File: config.mk
export PLATFORM = asap7
export DESIGN_NAME = mm_peg_scorer
export DESIGN_NICKNAME = d
export VERILOG_FILES = /design/src/rtl/mm_pkg.sv /design/src/rtl/mm_first_match.sv /design/src/rtl/mm_peg_scorer.sv
export SDC_FILE = /design/constraint.sdc
export NUM_CORES = 1
export LEC_CHECK = 0
export BUFFER_PORTS_ARGS = -buffer_cell BUFx2_ASAP7_75t_R
export CORE_MARGIN = 1
export CORE_UTILIZATION = 45
export CORNER = BC
export CTS_CLUSTER_DIAMETER = 50
export DETAILED_ROUTE_END_ITERATION = 8
export PLACE_DENSITY = 0.65
export SETUP_SLACK_MARGIN = 2.0
export SYNTH_ARGS = -nofsm -noshare
export SYNTH_HDL_FRONTEND = slang
export SYNTH_HIERARCHICAL = 1
export SYNTH_MINIMUM_KEEP_SIZE = 0
export SYNTH_SLANG_ARGS = --single-unit
File: constraint.sdc
# times in ps, capacitances in fF
create_clock -name clock -period 770 [get_ports clock]
set_input_delay 115.5 -clock clock [delete_from_list [all_inputs] [get_ports clock]]
set_output_delay 115.5 -clock clock [all_outputs]
set_load 5 [all_outputs]
File: src/rtl/mm_pkg.sv
// Shared constants, state encoding and width helper for the Mastermind scorer.
// Latency: n/a (declarations only).
// Backpressure: n/a.
package mm_pkg;

  localparam int MM_NUM_PEGS = 4;
  localparam int MM_COLOR_W  = 3;

  typedef enum logic [1:0] {
    IDLE  = 2'd0,
    RED   = 2'd1,
    WHITE = 2'd2,
    DONE  = 2'd3
  } mm_state_t;

  // Bits needed to count 0..n inclusive.
  function automatic int score_width(input int n);
    return $clog2(n + 1);
  endfunction

endpackage

File: src/rtl/mm_first_match.sv
// Finds the lowest unused guess peg whose colour equals the target colour.
// Latency: combinational.
// Backpressure: none; result follows inputs.
module mm_first_match
  import mm_pkg::*;
#(
  parameter int NUM_PEGS = MM_NUM_PEGS,
  parameter int COLOR_W  = MM_COLOR_W,
  parameter int IDX_W    = $clog2(NUM_PEGS)
) (
  input  logic [COLOR_W-1:0]          i_color,
  input  logic [NUM_PEGS*COLOR_W-1:0] i_guess,
  input  logic [NUM_PEGS-1:0]         i_used,
  output logic                        o_found,
  output logic [IDX_W-1:0]            o_idx
);

  // Scan from the top down so the lowest matching index wins.
  always_comb begin
    o_found = 1'b0;
    o_idx   = '0;
    for (int j = NUM_PEGS - 1; j >= 0; j--) begin
      if (!i_used[j] && (i_guess[j*COLOR_W +: COLOR_W] == i_color)) begin
        o_found = 1'b1;
        o_idx   = IDX_W'(j);
      end
    end
  end

endmodule

File: src/rtl/mm_peg_scorer.sv
// Scores a guess against a secret code (red/white pegs), one peg per cycle.
// Latency: done 2*NUM_PEGS+1 cycles after accepted start (NUM_PEGS+1 on an early win).
// Backpressure: start is ignored while busy; optional win/early exit under MM_SCORE_EARLY_WIN_EN.
module mm_peg_scorer
  import mm_pkg::*;
#(
  parameter int  NUM_PEGS = MM_NUM_PEGS,
  parameter int  COLOR_W  = MM_COLOR_W,
  localparam int SCORE_W  = score_width(NUM_PEGS)
) (
  input  logic                        clock,
  input  logic                        reset,
  input  logic                        start,
  input  logic [NUM_PEGS*COLOR_W-1:0] code,
  input  logic [NUM_PEGS*COLOR_W-1:0] guess,
  output logic                        busy,
  output logic                        done,
  output logic [SCORE_W-1:0]          red,
  output logic [SCORE_W-1:0]          white
`ifdef MM_SCORE_EARLY_WIN_EN
  ,
  output logic                        win
`endif
);

  localparam int IDX_W = $clog2(NUM_PEGS);

  mm_state_t                   r_state;
  mm_state_t                   w_state_nxt;
  logic [NUM_PEGS*COLOR_W-1:0] r_code;
  logic [NUM_PEGS*COLOR_W-1:0] r_guess;
  logic [NUM_PEGS-1:0]         r_code_used;
  logic [NUM_PEGS-1:0]         r_guess_used;
  logic [IDX_W-1:0]            r_idx;
  logic [SCORE_W-1:0]          r_red_cnt;
  logic [SCORE_W-1:0]          r_white_cnt;
  logic [SCORE_W-1:0]          r_red;
  logic [SCORE_W-1:0]          r_white;
  logic                        r_busy;
  logic                        r_done;
`ifdef MM_SCORE_EARLY_WIN_EN
  logic                        r_win;
`endif

  logic [COLOR_W-1:0]          w_code_peg;
  logic [COLOR_W-1:0]          w_guess_peg;
  logic                        w_last;
  logic                        w_red_hit;
  logic [SCORE_W-1:0]          w_red_sum;
  logic                        w_found;
  logic [IDX_W-1:0]            w_match_idx;

  assign w_code_peg  = r_code[int'(r_idx)*COLOR_W +: COLOR_W];
  assign w_guess_peg = r_guess[int'(r_idx)*COLOR_W +: COLOR_W];
  assign w_last      = (r_idx == IDX_W'(NUM_PEGS - 1));
  assign w_red_hit   = (w_code_peg == w_guess_peg);
  assign w_red_sum   = r_red_cnt + SCORE_W'(w_red_hit);

  // White pass: lowest still-unclaimed guess peg of the current code colour.
  mm_first_match #(
    .NUM_PEGS (NUM_PEGS),
    .COLOR_W  (COLOR_W),
    .IDX_W    (IDX_W)
  ) u_first_match (
    .i_color (w_code_peg),
    .i_guess (r_guess),
    .i_used  (r_guess_used),
    .o_found (w_found),
    .o_idx   (w_match_idx)
  );

  // State register.
  always_ff @(posedge clock or posedge reset) begin
    if (reset) r_state <= IDLE;
    else       r_state <= w_state_nxt;
  end

  // Next-state: exact-match pass, then cross-position pass, then one result cycle.
  always_comb begin
    w_state_nxt = r_state;
    case (r_state)
      IDLE:  if (start) w_state_nxt = RED;
      RED: begin
        if (w_last) begin
`ifdef MM_SCORE_EARLY_WIN_EN
          w_state_nxt = (w_red_sum == SCORE_W'(NUM_PEGS)) ? DONE : WHITE;
`else
          w_state_nxt = WHITE;
`endif
        end
      end
      WHITE: if (w_last) w_state_nxt = DONE;
      DONE:  w_state_nxt = IDLE;
      default: w_state_nxt = IDLE;
    endcase
  end

  // Datapath: latch operands, accumulate counts, publish results on DONE.
  always_ff @(posedge clock or posedge reset) begin
    if (reset) begin
      r_code       <= '0;
      r_guess      <= '0;
      r_code_used  <= '0;
      r_guess_used <= '0;
      r_idx        <= '0;
      r_red_cnt    <= '0;
      r_white_cnt  <= '0;
      r_red        <= '0;
      r_white      <= '0;
      r_busy       <= 1'b0;
      r_done       <= 1'b0;
`ifdef MM_SCORE_EARLY_WIN_EN
      r_win        <= 1'b0;
`endif
    end else begin
      r_done <= 1'b0;
      case (r_state)
        IDLE: begin
          if (start) begin
            r_code       <= code;
            r_guess      <= guess;
            r_code_used  <= '0;
            r_guess_used <= '0;
            r_idx        <= '0;
            r_red_cnt    <= '0;
            r_white_cnt  <= '0;
            r_red        <= '0;
            r_white      <= '0;
            r_busy       <= 1'b1;
`ifdef MM_SCORE_EARLY_WIN_EN
            r_win        <= 1'b0;
`endif
          end
        end
        RED: begin
          r_red_cnt <= w_red_sum;
          if (w_red_hit) begin
            r_code_used[r_idx]  <= 1'b1;
            r_guess_used[r_idx] <= 1'b1;
          end
          r_idx <= w_last ? '0 : r_idx + IDX_W'(1);
        end
        WHITE: begin
          if (!r_code_used[r_idx] && w_found) begin
            r_code_used[r_idx]        <= 1'b1;
            r_guess_used[w_match_idx] <= 1'b1;
            r_white_cnt               <= r_white_cnt + SCORE_W'(1);
          end
          r_idx <= w_last ? '0 : r_idx + IDX_W'(1);
        end
        DONE: begin
          r_red   <= r_red_cnt;
          r_white <= r_white_cnt;
          r_done  <= 1'b1;
          r_busy  <= 1'b0;
`ifdef MM_SCORE_EARLY_WIN_EN
          r_win   <= (r_red_cnt == SCORE_W'(NUM_PEGS));
`endif
        end
        default: r_idx <= '0;
      endcase
    end
  end

  assign busy  = r_busy;
  assign done  = r_done;
  assign red   = r_red;
  assign white = r_white;
`ifdef MM_SCORE_EARLY_WIN_EN
  assign win   = r_win;
`endif

endmodule
---- Word-level counts from Yosys, hierarchy flattened ----
Index checks and enable logic that the tools add are counted.
cells by class
  add/subtract/negate cells ............... 3
  multipliers ............................. 1
  $lt $le $gt $ge ......................... 4
  equal/unequal tests ..................... 14
  shifts and indexed selects .............. 2
  muxes and demuxes ....................... 37
  bitwise logic cells ..................... 3
  reduce and logical (&&, ||, !) cells .... 26
operators with widths
  cell                   number
  $shiftx A12 B32 Y3     1
  $pmux W3 S2            4
  $pmux W4 S3            2
  $mux W4                5
  $mux W2                9
  $eq A3 B3 Y1           5
  $or A4 B4 Y4           3
  $shiftx A12 B5 Y3      1
  $ne A2 B2 Y1 const B   5
  $mux W1                9
  $pmux W2 S4            1
  $reduce_and A2 Y1      4
  $reduce_bool A2 Y1     4
  $logic_and A1 B1 Y1    7
  $eq A2 B2 Y1 const B   3
  $lt A2 B3 Y1 const B   2
  $mux W3                2
  $reduce_and A3 Y1      2
  $logic_not A1 Y1       5
  $demux W1 S2           2
  $ge A2 B1 Y1 const B   2
  $mul A2 B2 Y4 const B  1
  $pmux W2 S2            1
  $reduce_and A4 Y1      1
  other kinds (9)        9
storage, ports and cells
  flip-flop bits (word level) ............. 50
  bits of input ports ..................... 27
  output and inout port bits .............. 8
  word-level logic and storage cells ...... 102

---- Logic depth before layout (Yosys ltp) ----
Gate-level depths: netlist of run 1.
  word-level depth ........................ 15
  mapped depth ............................ 14
  gate-level depth less buffers ........... 12

---- Hierarchy ----
Netlist of run 1, hierarchy kept.
modules (own cells, without submodules)
  module          times used  cells each  area an instance (µm²)  sequential area each (µm²)
  mm_peg_scorer   1           279         40.270                  18.954
  mm_first_match  1           27          3.558                   0.000

---- Least setup slack after synthesis of run 1 ----
Ideal clock, no wire load.
  path type ............................... reg-to-reg
  start ................................... register r_idx[0]
  end ..................................... register r_code_used[0]
  setup time .............................. 15.6 ps
  data arrival time ....................... 327.3 ps
  data required time ...................... 754.4 ps
  path slack .............................. 427.1 ps
  cell stages (with the launch flop) ...... 15
  path buffers ............................ 3
  clock period less this slack ............ 342.9 ps
  cells stage by stage .................... DFFASRHQNx1 > BUFx6f > BUFx3 > OA211x2 > OR2x2 > XOR2x2 > OR4x1 > OA21x2 > NAND3x1 > OAI21x1 > OR4x1 > AO32x1 > AO21x1 > BUFx6f > OAI22x1
between the ends
  cells in the longest elaborated chain, start to end .. 11
  elaborated cells between the ends (all ways) .. 32
  classes of those cells .................. mul (1); order compare (2); eq/ne (7); shift (2); mux (11); bitwise (1); reduce/logical (8)
RTL lines
  what                             RTL line              text
  from (decl)                      mm_peg_scorer.sv:34   logic [IDX_W-1:0] r_idx;
  from (signal assigned)           mm_peg_scorer.sv:141  r_idx <= w_last ? '0 : r_idx + IDX_W'(1);
  from (signal assigned)           mm_peg_scorer.sv:149  r_idx <= w_last ? '0 : r_idx + IDX_W'(1);
  $mul A2 B2 Y4 (*)                mm_peg_scorer.sv:53   assign w_code_peg = r_code[int'(r_idx)*COLOR_W +: COLOR_W];
  $shiftx A12 B32 Y3 (*)           mm_peg_scorer.sv:53
  via w_code_peg[1]                mm_peg_scorer.sv:45   logic [COLOR_W-1:0] w_code_peg;
  $eq A3 B3 Y1                     mm_first_match.sv:23  if (!i_used[j] && (i_guess[j*COLOR_W +: COLOR_W] == i_color)) begin
  $logic_and A1 B1 Y1              mm_first_match.sv:23
  $mux W1 (3 in series)            mm_first_match.sv:23
  $mux W1 (*)                      mm_first_match.sv:23
  via w_found                      mm_peg_scorer.sv:50   logic w_found;
  $logic_and A1 B1 Y1 (*)          mm_peg_scorer.sv:144  if (!r_code_used[r_idx] && w_found) begin
  $ne A2 B2 Y1 (no line) (*)       --
  $reduce_and A4 Y1 (no line) (*)  --
  to (signal assigned)             mm_peg_scorer.sv:122  r_code_used <= '0;
  to (signal, indexed assignment)  mm_peg_scorer.sv:138  r_code_used[r_idx] <= 1'b1;
  to (signal, indexed assignment)  mm_peg_scorer.sv:145  r_code_used[r_idx] <= 1'b1;
  to (decl)                        mm_peg_scorer.sv:32   logic [NUM_PEGS-1:0] r_code_used;
Mark *: on every way through the listed nets, which the timed path passes. The rest lies on a longest branch. The select of a mux whose other input is x is not followed.
A chain may end at the register's enable or synchronous reset.

---- Final worst setup path of run 1 ----
  start ................................... register r_idx[0]
  end ..................................... register r_guess_used[2]
between the ends
  elaborated cells between the ends (all ways) .. 42
  classes of those cells .................. mul (1); order compare (4); eq/ne (7); shift (2); mux (17); bitwise (2); reduce/logical (9)
RTL lines
  what                             RTL line              text
  $mul A2 B2 Y4 (*)                mm_peg_scorer.sv:53
  $shiftx A12 B32 Y3 (*)           mm_peg_scorer.sv:53
  via w_code_peg[0]                mm_peg_scorer.sv:45
  $eq A3 B3 Y1                     mm_first_match.sv:23
  $logic_and A1 B1 Y1              mm_first_match.sv:23
  $mux W1 (3 in series)            mm_first_match.sv:23
  $mux W1 (*)                      mm_first_match.sv:23
  via w_found                      mm_peg_scorer.sv:50
  $logic_and A1 B1 Y1 (*)          mm_peg_scorer.sv:144
  $ne A2 B2 Y1 (no line) (*)       --
  $reduce_and A4 Y1 (no line) (*)  --
  to (signal assigned)             mm_peg_scorer.sv:123  r_guess_used <= '0;
  to (signal, indexed assignment)  mm_peg_scorer.sv:139  r_guess_used[r_idx] <= 1'b1;
  to (signal, indexed assignment)  mm_peg_scorer.sv:146  r_guess_used[w_match_idx] <= 1'b1;
  to (decl)                        mm_peg_scorer.sv:33   logic [NUM_PEGS-1:0] r_guess_used;
Marked as above.

==> results of run 1 <==
-- layout make-up --
type / instances / area, µm² / share of cell area, %
Inverter: 45 / 2.01 / 4.02
Multi-Input combinational cell: 195 / 21.5 / 43.0
Clock inverter: 1 / 0.102 / 0.204
Clock buffer: 6 / 0.598 / 1.19
Timing Repair Buffer: 35 / 2.57 / 5.13
Tie cell: 50 / 2.19 / 4.37
Tap cell: 72 / 2.10 / 4.19
Sequential cell: 50 / 19.0 / 37.9
-- per-stage QoR --
stage	hold slack [ps]	setup slack, ps	util [%]
global route	39.5	323	52.4
detailed placement	38.3	347	51.7
global placement	38.0	352	51.7
CTS	37.9	340	52.4
finish	37.8	334	52.4
floorplan	37.1	427	-
-- worst min path at each step --
| stage | end | slack (ps) | depth (start not counted) |
|---|---|---|---|
| after detailed placement | busy | 38 | 1 |
| after global placement | busy | 38 | 1 |
| after CTS | busy | 38 | 1 |
| after global routing | busy | 40 | 1 |
| final | busy | 38 | 1 |
| after floorplan | busy | 37 | 1 |
-- cells by family (layout without fill, tap and decap cells) --
| family | after synthesis | in the layout | share of synthesized area (%) |
|---|---|---|---|
| DFF | 50 | 50 | 43.2 |
| xor gates and xnor gates | 15 | 15 | 5.52 |
| other | 1 | 50 | 0.0998 |
| AOI/OAI and AO/OA | 83 | 83 | 23.5 |
| buffers and inverters | 60 | 87 | 7.52 |
| and+or+nand+nor | 97 | 97 | 20.1 |
-- placed cells by master, fill, tap and decap left out, types with 2 or more instances in the layout --
| cell type | instances |
|---|---|
| OR2x2 | 23 |
| AOI211x1 | 3 |
| XOR2x2 | 10 |
| NOR2x1 | 7 |
| AO21x1 | 9 |
| AO211x2 | 4 |
| NAND2x1 | 27 |
| OA21x2 | 30 |
| DFFASRHQNx1 | 50 |
| OR4x1 | 6 |
| XNOR2x2 | 4 |
| OAI22x1 | 9 |
| OA31x2 | 2 |
| AND3x1 | 10 |
| INVx1 | 43 |
| TIEHIx1 | 50 |
| AND2x2 | 10 |
| BUFx2 | 39 |
| OA211x2 | 18 |
| OAI21x1 | 5 |
| OR3x1 | 9 |
-- registers in the layout, indices dropped and copies added, names as in the netlist, 3 cells and up --
name / cells
r_code: 12
r_guess: 12
r_code_used: 4
r_guess_used: 4
r_red_cnt: 3
r_white_cnt: 3
red: 3
white: 3
-- layer usage --
metal	global-route usage [%]	wire (µm)
M7	0	0
M5	1.66	18
M6	0	0
M2	15.7	299
M3	14.1	370
M4	2.18	55
-- report_power, final --
| group | internal [W] | leakage (nW) | total (W) | switching (W) |
|---|---|---|---|---|
| Sequential | 0.000159 | 5.83 | 0.000207 | 0.0000474 |
| Combinational | 0.000239 | 18.4 | 0.000448 | 0.000210 |
| Clock | 0.0000189 | 0.527 | 0.0000509 | 0.0000320 |
| Total | 0.000417 | 24.7 | 0.000706 | 0.000289 |
==> impl_metrics.json, run 1 <==
{
  "grt_start_max_net_pins": 51,
  "htreeDepth": 2,
  "outcome": "completed",
  "fmax_mhz": 2290,
  "vias": 2871,
  "cts_sinks": 50,
  "dieHeight_um": 11.9,
  "synthCells": 306,
  "cts.reportedPaths.clkPinSlew_ps": 36,
  "drv_cap": 0,
  "start_util_pct": 45.9,
  "io_pins": 35,
  "yosysSeqAreaShare_pct": 43.2,
  "clock_skew_ps": 6.41,
  "final_max_slew_viol_count": 0,
  "yosysMostFrequentCell": "DFFASRHQNx1",
  "track_usage_pct": 6.88,
  "row_count": 36,
  "powerDensity_mw_per_mm2": 14100,
  "crit_path_start": "r_idx[0]",
  "cp_max_fo": 30,
  "rr_startpoint": "r_idx[0]",
  "gp_congestion": 0.541,
  "yosys_warnings": 33,
  "p_leak_nw": 24.7,
  "cts_resized": 0,
  "crit_buf_inv": 0,
  "grt_pass1_wl_um": 1260,
  "overflow": 0,
  "crit_arrival_ps": 462,
  "fin_crit_sh_pct": 56.6,
  "worst_path_dominant_cell_family": "compound AO/OA/AOI/OAI gates",
  "core_um2": 95.5,
  "final_layout_size_suffix_gt1_share_pct": 38.7,
  "synth_top_area_share_pct": 43.2,
  "synth_flop_cell": "DFFASRHQNx1",
  "cp_common_cell": "OR4x1",
  "cts_tree": "built",
  "placed_cell_area_um2": 49.4,
  "numCtsBuffers": 5,
  "rsz0062_at_grt": "no",
  "design.die.area_um2": 141,
  "reg2reg_slack_ps": 334,
  "viasPerCell": 6.32,
  "synthTopCellsByArea": "DFFASRHQNx1 (43%), OA21x2 (7.0%), NAND2x1 (5.4%)",
  "port_buffers": 34,
  "slew_headroom_pct": 17.3,
  "hp-class": "register to register",
  "crit_path_max_incr_delay_ps": 114,
  "hold_violations": 0,
  "reg2reg_to": "r_guess_used[2]",
  "cts_buffer_depth": 2,
  "syn_avg_cell_area_um2": 0.143,
  "reg2regPathDepth": 11,
  "hold_path_startpoint": "busy",
  "endpoint": "r_guess_used[2]",
  "start_kind": "register",
  "stdcell_area_um2": 50.1,
  "vdd_ir_drop_max_v": 0.00293,
  "clock_latency_ps": 44,
  "wl_per_cell_um": 1.64,
  "final.setup.tns_ps": 0,
  "drc": 0,
  "ys_top_cells_by_count": "DFFASRHQNx1 (50), INVx1 (43), OA21x2 (30), NAND2x1 (27), OR2x2 (23)",
  "drt_iter0_markers": 111,
  "drt_wl_total_um": 743,
  "crit_required_ps": 796,
  "nets": 409,
  "hpwlAfterDp_um": 545,
  "drt-pass1-iter-count": 3,
  "fp.dieW_um": 11.9,
  "tightest_slew_ps": 265,
  "synth_area_um2": 43.8,
  "cts_setup_buffers": 0,
  "insertedDiodeCount": 0,
  "min_period_ps": 436,
  "ys_ff_latch": 50,
  "cts_hold_buf": 0,
  "placed_cells": 447,
  "area_delta_synth_final_pct": 14.2,
  "cp-end-kind": "register",
  "path_depth": 11,
  "ys_async_sr_fraction_pct": 100,
  "nFillCells": 535,
  "path_class": "register to register",
  "worstPathCellList": "OA211x2, OR2x2, XOR2x2, OR4x1, OA21x2, NAND3x1, OAI21x1, OR4x1, AO32x1, AO21x1, OAI22x1",
  "drt.antenna.violating_nets": 0,
  "fin_cells": 454,
  "total_power_w": 0.000706,
  "ys_types": 34,
  "clock-root-buffer": "BUFx2",
  "crit_slowest_cell": "DFFASRHQNx1",
  "grt_pass1_vias": 2729,
  "setup_viol": 0,
  "yosys.area.top_type": "DFFASRHQNx1"
}
No activity file was read; power rests on OpenSTA's default activity.
==> run 2, diff against run 1 <==
Clock period 770 ps to 420 ps, I/O delays scaled along.
==> run 2 against run 1 <==
Die area stayed put. Largest power group unchanged. Register-to-register slack got worse by 290 ps. Count of clock-buffer cells in the layout unchanged. Highest routed layer unchanged.
==> impl_metrics.json, run 2 (synthesis gave the netlist of run 1 again) <==
{
  "clock_power_share_pct": 7.2,
  "row_count": 36,
  "p_seq_share_pct": 27.3,
  "vdd_ir_drop_max_v": 0.00525,
  "drt_iter0_markers": 80,
  "fin_crit_sh_pct": 89.2,
  "netSwitchingPower_w": 0.000536,
  "gp_congestion": 0.566,
  "final_max_slew_viol_count": 0,
  "p_sw_share_pct": 41.4,
  "total_power_w": 0.00130,
  "cts.reportedPaths.clkPinSlew_ps": 36,
  "hpwlAfterDp_um": 556,
  "top_regs": "r_code (12), r_guess (12)",
  "dieHeight_um": 11.9,
  "cts_buffer_depth": 2,
  "cts_sinks": 50,
  "drt_wl_total_um": 743,
  "clock-root-buffer": "BUFx2",
  "nets": 413,
  "setup_ws_ps": 45.2,
  "insertedDiodeCount": 0,
  "clock_latency_ps": 44,
  "wl_m4_um": 46,
  "clock_skew_ps": 5.57,
  "track_usage_pct": 6.95,
  "numCtsBuffers": 5,
  "drt-pass1-iter-count": 4,
  "min_period_ps": 375,
  "cp_max_fo": 9,
  "combPwrFrac_pct": 65.5,
  "start_kind": "register",
  "slew_headroom_pct": 36.8,
  "drt.antenna.violating_nets": 0,
  "start_util_pct": 45.9,
  "crit_required_ps": 448,
  "vias": 2855,
  "grt_start_max_net_pins": 51,
  "cp-end-kind": "register",
  "io_pins": 35,
  "cts_resized": 0,
  "cts_hold_buf": 0,
  "dr_wl_m3_um": 372,
  "path_class": "register to register",
  "cts_setup_buffers": 0,
  "cts_tree": "built",
  "crit_arrival_ps": 402,
  "htreeDepth": 2,
  "powerDensity_mw_per_mm2": 25700,
  "hp-class": "input port to register",
  "rsz0062_at_grt": "no",
  "wl_m2_um": 305,
  "p_int_w": 0.000759,
  "placed_cells": 451,
  "fin_cells": 459,
  "port_buffers": 34,
  "drc": 0,
  "setup_viol": 0,
  "hold_violations": 0,
  "final.setup.tns_ps": 0,
  "overflow": 0,
  "tightest_slew_ps": 202,
  "final_cell_mix": "DFFASRHQNx1 (50), TIEHIx1 (50), INVx1 (43)",
  "dp_slack_ps": 49.8,
  "drv_cap": 0,
  "p_leak_nw": 25.1,
  "postLayoutCoreUtil_pct": 52.8,
  "wl_per_cell_um": 1.62,
  "area_delta_synth_final_pct": 15.1,
  "grt_pass1_wl_um": 1270,
  "final_layout_size_suffix_gt1_share_pct": 39.5,
  "fmax_mhz": 2670,
  "fp.dieW_um": 11.9,
  "grt_pass1_vias": 2695,
  "outcome": "completed",
  "design.die.area_um2": 141,
  "core_um2": 95.5,
  "viasPerCell": 6.22
}
## run 2: critical path, stage by stage, from the launching register on
cell	delay, ps
DFFASRHQNx1	61
INVx2	20
OA211x2	36
OR2x2	26
XOR2x2	22
OR4x1	29
OA21x2	16
NAND3x1	15
OAI21x1	10
OR4x1	37
AO32x1	28
AO21x1	38
OAI22x1	17
## run 2: power by group through the flow
stage          Clock (W)  Sequential (W)  Combinational, W
6_report       0.0000932        0.000354          0.000848
5_1_grt        0.0000992        0.000360          0.000885
4_1_cts        0.0000943        0.000355          0.000849
3_5_place_dp           0        0.000360          0.000847
3_3_place_gp           0        0.000360          0.000842
2_1_floorplan          0        0.000349          0.000797
## run 2: metrics by stage
stage                     hold slack (ps)  instance area [µm²]
final                                29.7                 50.4
after global routing                 27.0                 50.4
after global placement               37.9                 49.7
after floorplan                      37.1                 46.0
after CTS                            29.3                 50.4
after detailed placement             38.2                 49.7
## run 2: layout make-up
class	count	area, µm²
clock buffers	6	0.539
clock inverters	2	0.190
fillers	568	45.1
inverters	45	2.01
multi-input cells	195	21.5
flip-flops and latches	50	19.0
well taps	72	2.10
tie cells	50	2.19
repair buffers	39	2.92
## run 2: final timing paths
| path | startpoint | endpoint | slack (ps) | cells past startpoint |
|---|---|---|---|---|
| worst max-delay path | r_idx[1] | r_code_used[2] | 45 | 12 |
| worst min-delay path | code[10] | r_code[10] | 30 | 2 |
| worst max register to register | r_idx[1] | r_code_used[2] | 45 | 12 |
| worst min register to register | busy | busy | 38 | 1 |
| max in group asynchronous | reset | r_code_used[2] | 338 | 3 |
| min in group asynchronous | reset | r_code[8] | 45 | 3 |
## run 2: per-layer routing
metal | share of wire, % | GRT usage (%) | up-vias
M6 | 0 | 0 | 0
M4 | 6.2 | 2.24 | 20
M3 | 50 | 14.0 | 108
M1 | - | - | 1125
M5 | 2.6 | 1.78 | 0
M2 | 41 | 16.0 | 1602
M7 | 0 | 0 | -
==> run 3, diff against run 2 <==
Settings changed: CORE_ASPECT_RATIO set to 0.7, SYNTH_HIERARCHICAL 1 to unset, SYNTH_MINIMUM_KEEP_SIZE 0 to unset.
==> run 3 against run 2 <==
Largest power group unchanged. Cell count shrank 3.7%. Utilization shrank 1.2 points. Via count grew 5.6%. Largest cell class unchanged.
==> impl_metrics.json, run 3 <==
{
  "crit_arrival_ps": 360,
  "insertedDiodeCount": 0,
  "yosysMostFrequentCell": "DFFASRHQNx1",
  "port_buffers": 34,
  "yosys.area.top_type": "DFFASRHQNx1",
  "io_pins": 35,
  "syn_avg_cell_area_um2": 0.143,
  "cts.reportedPaths.clkPinSlew_ps": 24,
  "powerDensity_mw_per_mm2": 24000,
  "dieHeight_um": 10.3,
  "start_kind": "register",
  "path_class": "register to register",
  "reg2reg_slack_ps": 91,
  "outcome": "completed",
  "viasPerCell": 6.82,
  "setup_ws_ps": 90.7,
  "reg2reg_to": "r_guess_used[0]",
  "stdcell_area_um2": 49.2,
  "hpwlAfterDp_um": 616,
  "postLayoutCoreUtil_pct": 51.6,
  "yosysSeqAreaShare_pct": 43.0,
  "reg2regPathDepth": 7,
  "ys_async_sr_fraction_pct": 100,
  "drt_iter0_markers": 65,
  "htreeDepth": 2,
  "hp-class": "input port to register",
  "grt_start_max_net_pins": 27,
  "vias": 3014,
  "gp_congestion": 0.530,
  "wl_m4_um": 69,
  "tightest_slew_ps": 161,
  "track_usage_pct": 7.07,
  "final_max_slew_viol_count": 0,
  "final_layout_size_suffix_gt1_share_pct": 33.8,
  "drt-pass1-iter-count": 3,
  "synthAdderAreaFrac_pct": 0,
  "clock_skew_ps": 4.11,
  "drv_cap": 0,
  "grt_pass1_wl_um": 1310,
  "cts_setup_buffers": 0,
  "drc": 0,
  "ys_types": 37,
  "yosys_warnings": 1,
  "final.setup.tns_ps": 0,
  "synth_flop_cell": "DFFASRHQNx1",
  "synth_compound_area_share_pct": 24.5,
  "endpoint": "r_guess_used[0]",
  "synthTopCellsByArea": "DFFASRHQNx1 (43%), OA21x2 (7.2%), NAND2x1 (6.2%)",
  "drt.antenna.violating_nets": 0,
  "final_cell_mix": "DFFASRHQNx1 (50), TIEHIx1 (50), BUFx2 (34)",
  "p_leak_nw": 24.8,
  "cts_hold_buf": 0,
  "cp_max_fo": 23,
  "slew_headroom_pct": 49.6,
  "crit_path_start": "r_idx[0]",
  "top_regs": "r_code (12), r_guess (12)",
  "min_period_ps": 329,
  "row_count": 30,
  "grt_pass1_vias": 2608,
  "rsz0062_at_grt": "no",
  "synth_xor_area_share_pct": 3.44,
  "drt_wl_total_um": 813,
  "vdd_ir_drop_max_v": 0.00498,
  "fp.dieW_um": 13.8,
  "synth_comb_area_leader": "compound AO/OA/AOI/OAI gates",
  "wl_m2_um": 387,
  "fmax_mhz": 3040,
  "synth_top_area_share_pct": 43.0,
  "start_util_pct": 46.2,
  "wl_per_cell_um": 1.84,
  "ys_top_cells_by_count": "DFFASRHQNx1 (50), INVx1 (33), NAND2x1 (31), OA21x2 (31), OR2x2 (18)",
  "cts_sinks": 50,
  "hold_violations": 0,
  "dp_slack_ps": 98.5,
  "synth_area_um2": 44.0,
  "total_power_w": 0.00118,
  "rr_startpoint": "r_idx[0]",
  "setup_viol": 0,
  "synth_simple_gate_area_share_pct": 20.0,
  "clock-root-buffer": "BUFx4",
  "overflow": 0,
  "synthCells": 309,
  "placed_cell_area_um2": 48.3,
  "nets": 408,
  "cts_resized": 0,
  "dr_wl_m3_um": 336,
  "ys_ff_latch": 50,
  "clock_latency_ps": 45,
  "design.die.area_um2": 142,
  "crit_required_ps": 451,
  "fin_crit_sh_pct": 78.4,
  "cts_buffer_depth": 2,
  "core_um2": 95.4,
  "cts_tree": "built",
  "numCtsBuffers": 5,
  "area_delta_synth_final_pct": 11.7,
  "cp-end-kind": "register"
}
[run 3: worst max-delay path: stages (launching register included)]
cell,delay [ps]
DFFASRHQNx1,99
OA211x2,57
OR3x1,24
AND3x1,18
AO222x2,34
OAI21x1,34
AND2x2,28
AO22x1,18
[run 3: power by group]
part / switching (W) / leakage, nW / internal (W)
clock network: 0.0000625 / 0.696 / 0.0000435
registers: 0.0000918 / 5.70 / 0.000267
logic: 0.000345 / 18.4 / 0.000370
[run 3: final cells by class]
| cell class | count | area, µm² |
|---|---|---|
| repair buffers | 37 | 2.80 |
| clock buffers | 6 | 0.685 |
| flip-flops and latches | 50 | 19.0 |
| inverters | 34 | 1.50 |
| tie cells | 50 | 2.19 |
| fillers | 520 | 46.1 |
| well taps | 60 | 1.75 |
| multi-input cells | 203 | 21.1 |
| clock inverters | 2 | 0.204 |
[run 3: worst min path at each step]
stage | cells after the start | startpoint | slack, ps | endpoint
global placement | 1 | r_code_used[1] | 39 | r_code_used[1]
global route | 2 | guess[6] | 28 | r_guess[6]
floorplan | 1 | r_code_used[0] | 38 | r_code_used[0]
CTS | 2 | guess[6] | 29 | r_guess[6]
finish | 2 | guess[6] | 29 | r_guess[6]
detailed placement | 1 | r_code_used[3] | 39 | r_code_used[3]
[run 3: per-stage QoR]
| step | std cells | hold slack [ps] |
|---|---|---|
| 3_3_place_gp | 434 | 39.4 |
| 3_5_place_dp | 434 | 39.3 |
| 4_1_cts | 442 | 28.8 |
| 6_report | 442 | 28.8 |
| 5_1_grt | 442 | 27.8 |
| 2_1_floorplan | 358 | 37.8 |
[run 3: metal layers]
| layer | share of wire, % | track usage, % |
|---|---|---|
| M4 | 8.5 | 2.43 |
| M2 | 48 | 19.9 |
| M6 | 0 | 0 |
| M3 | 41 | 11.1 |
| M5 | 2.2 | 1.66 |
| M7 | 0 | 0 |
[run 3: cells by family (layout without fill, tap and decap cells)]
group,count (synthesis),after routing
AO/OA/AOI/OAI,97,97
XOR/XNOR,9,9
flip-flops,50,50
other,1,50
AND/OR/NAND/NOR,97,97
buffers and inverters,55,79
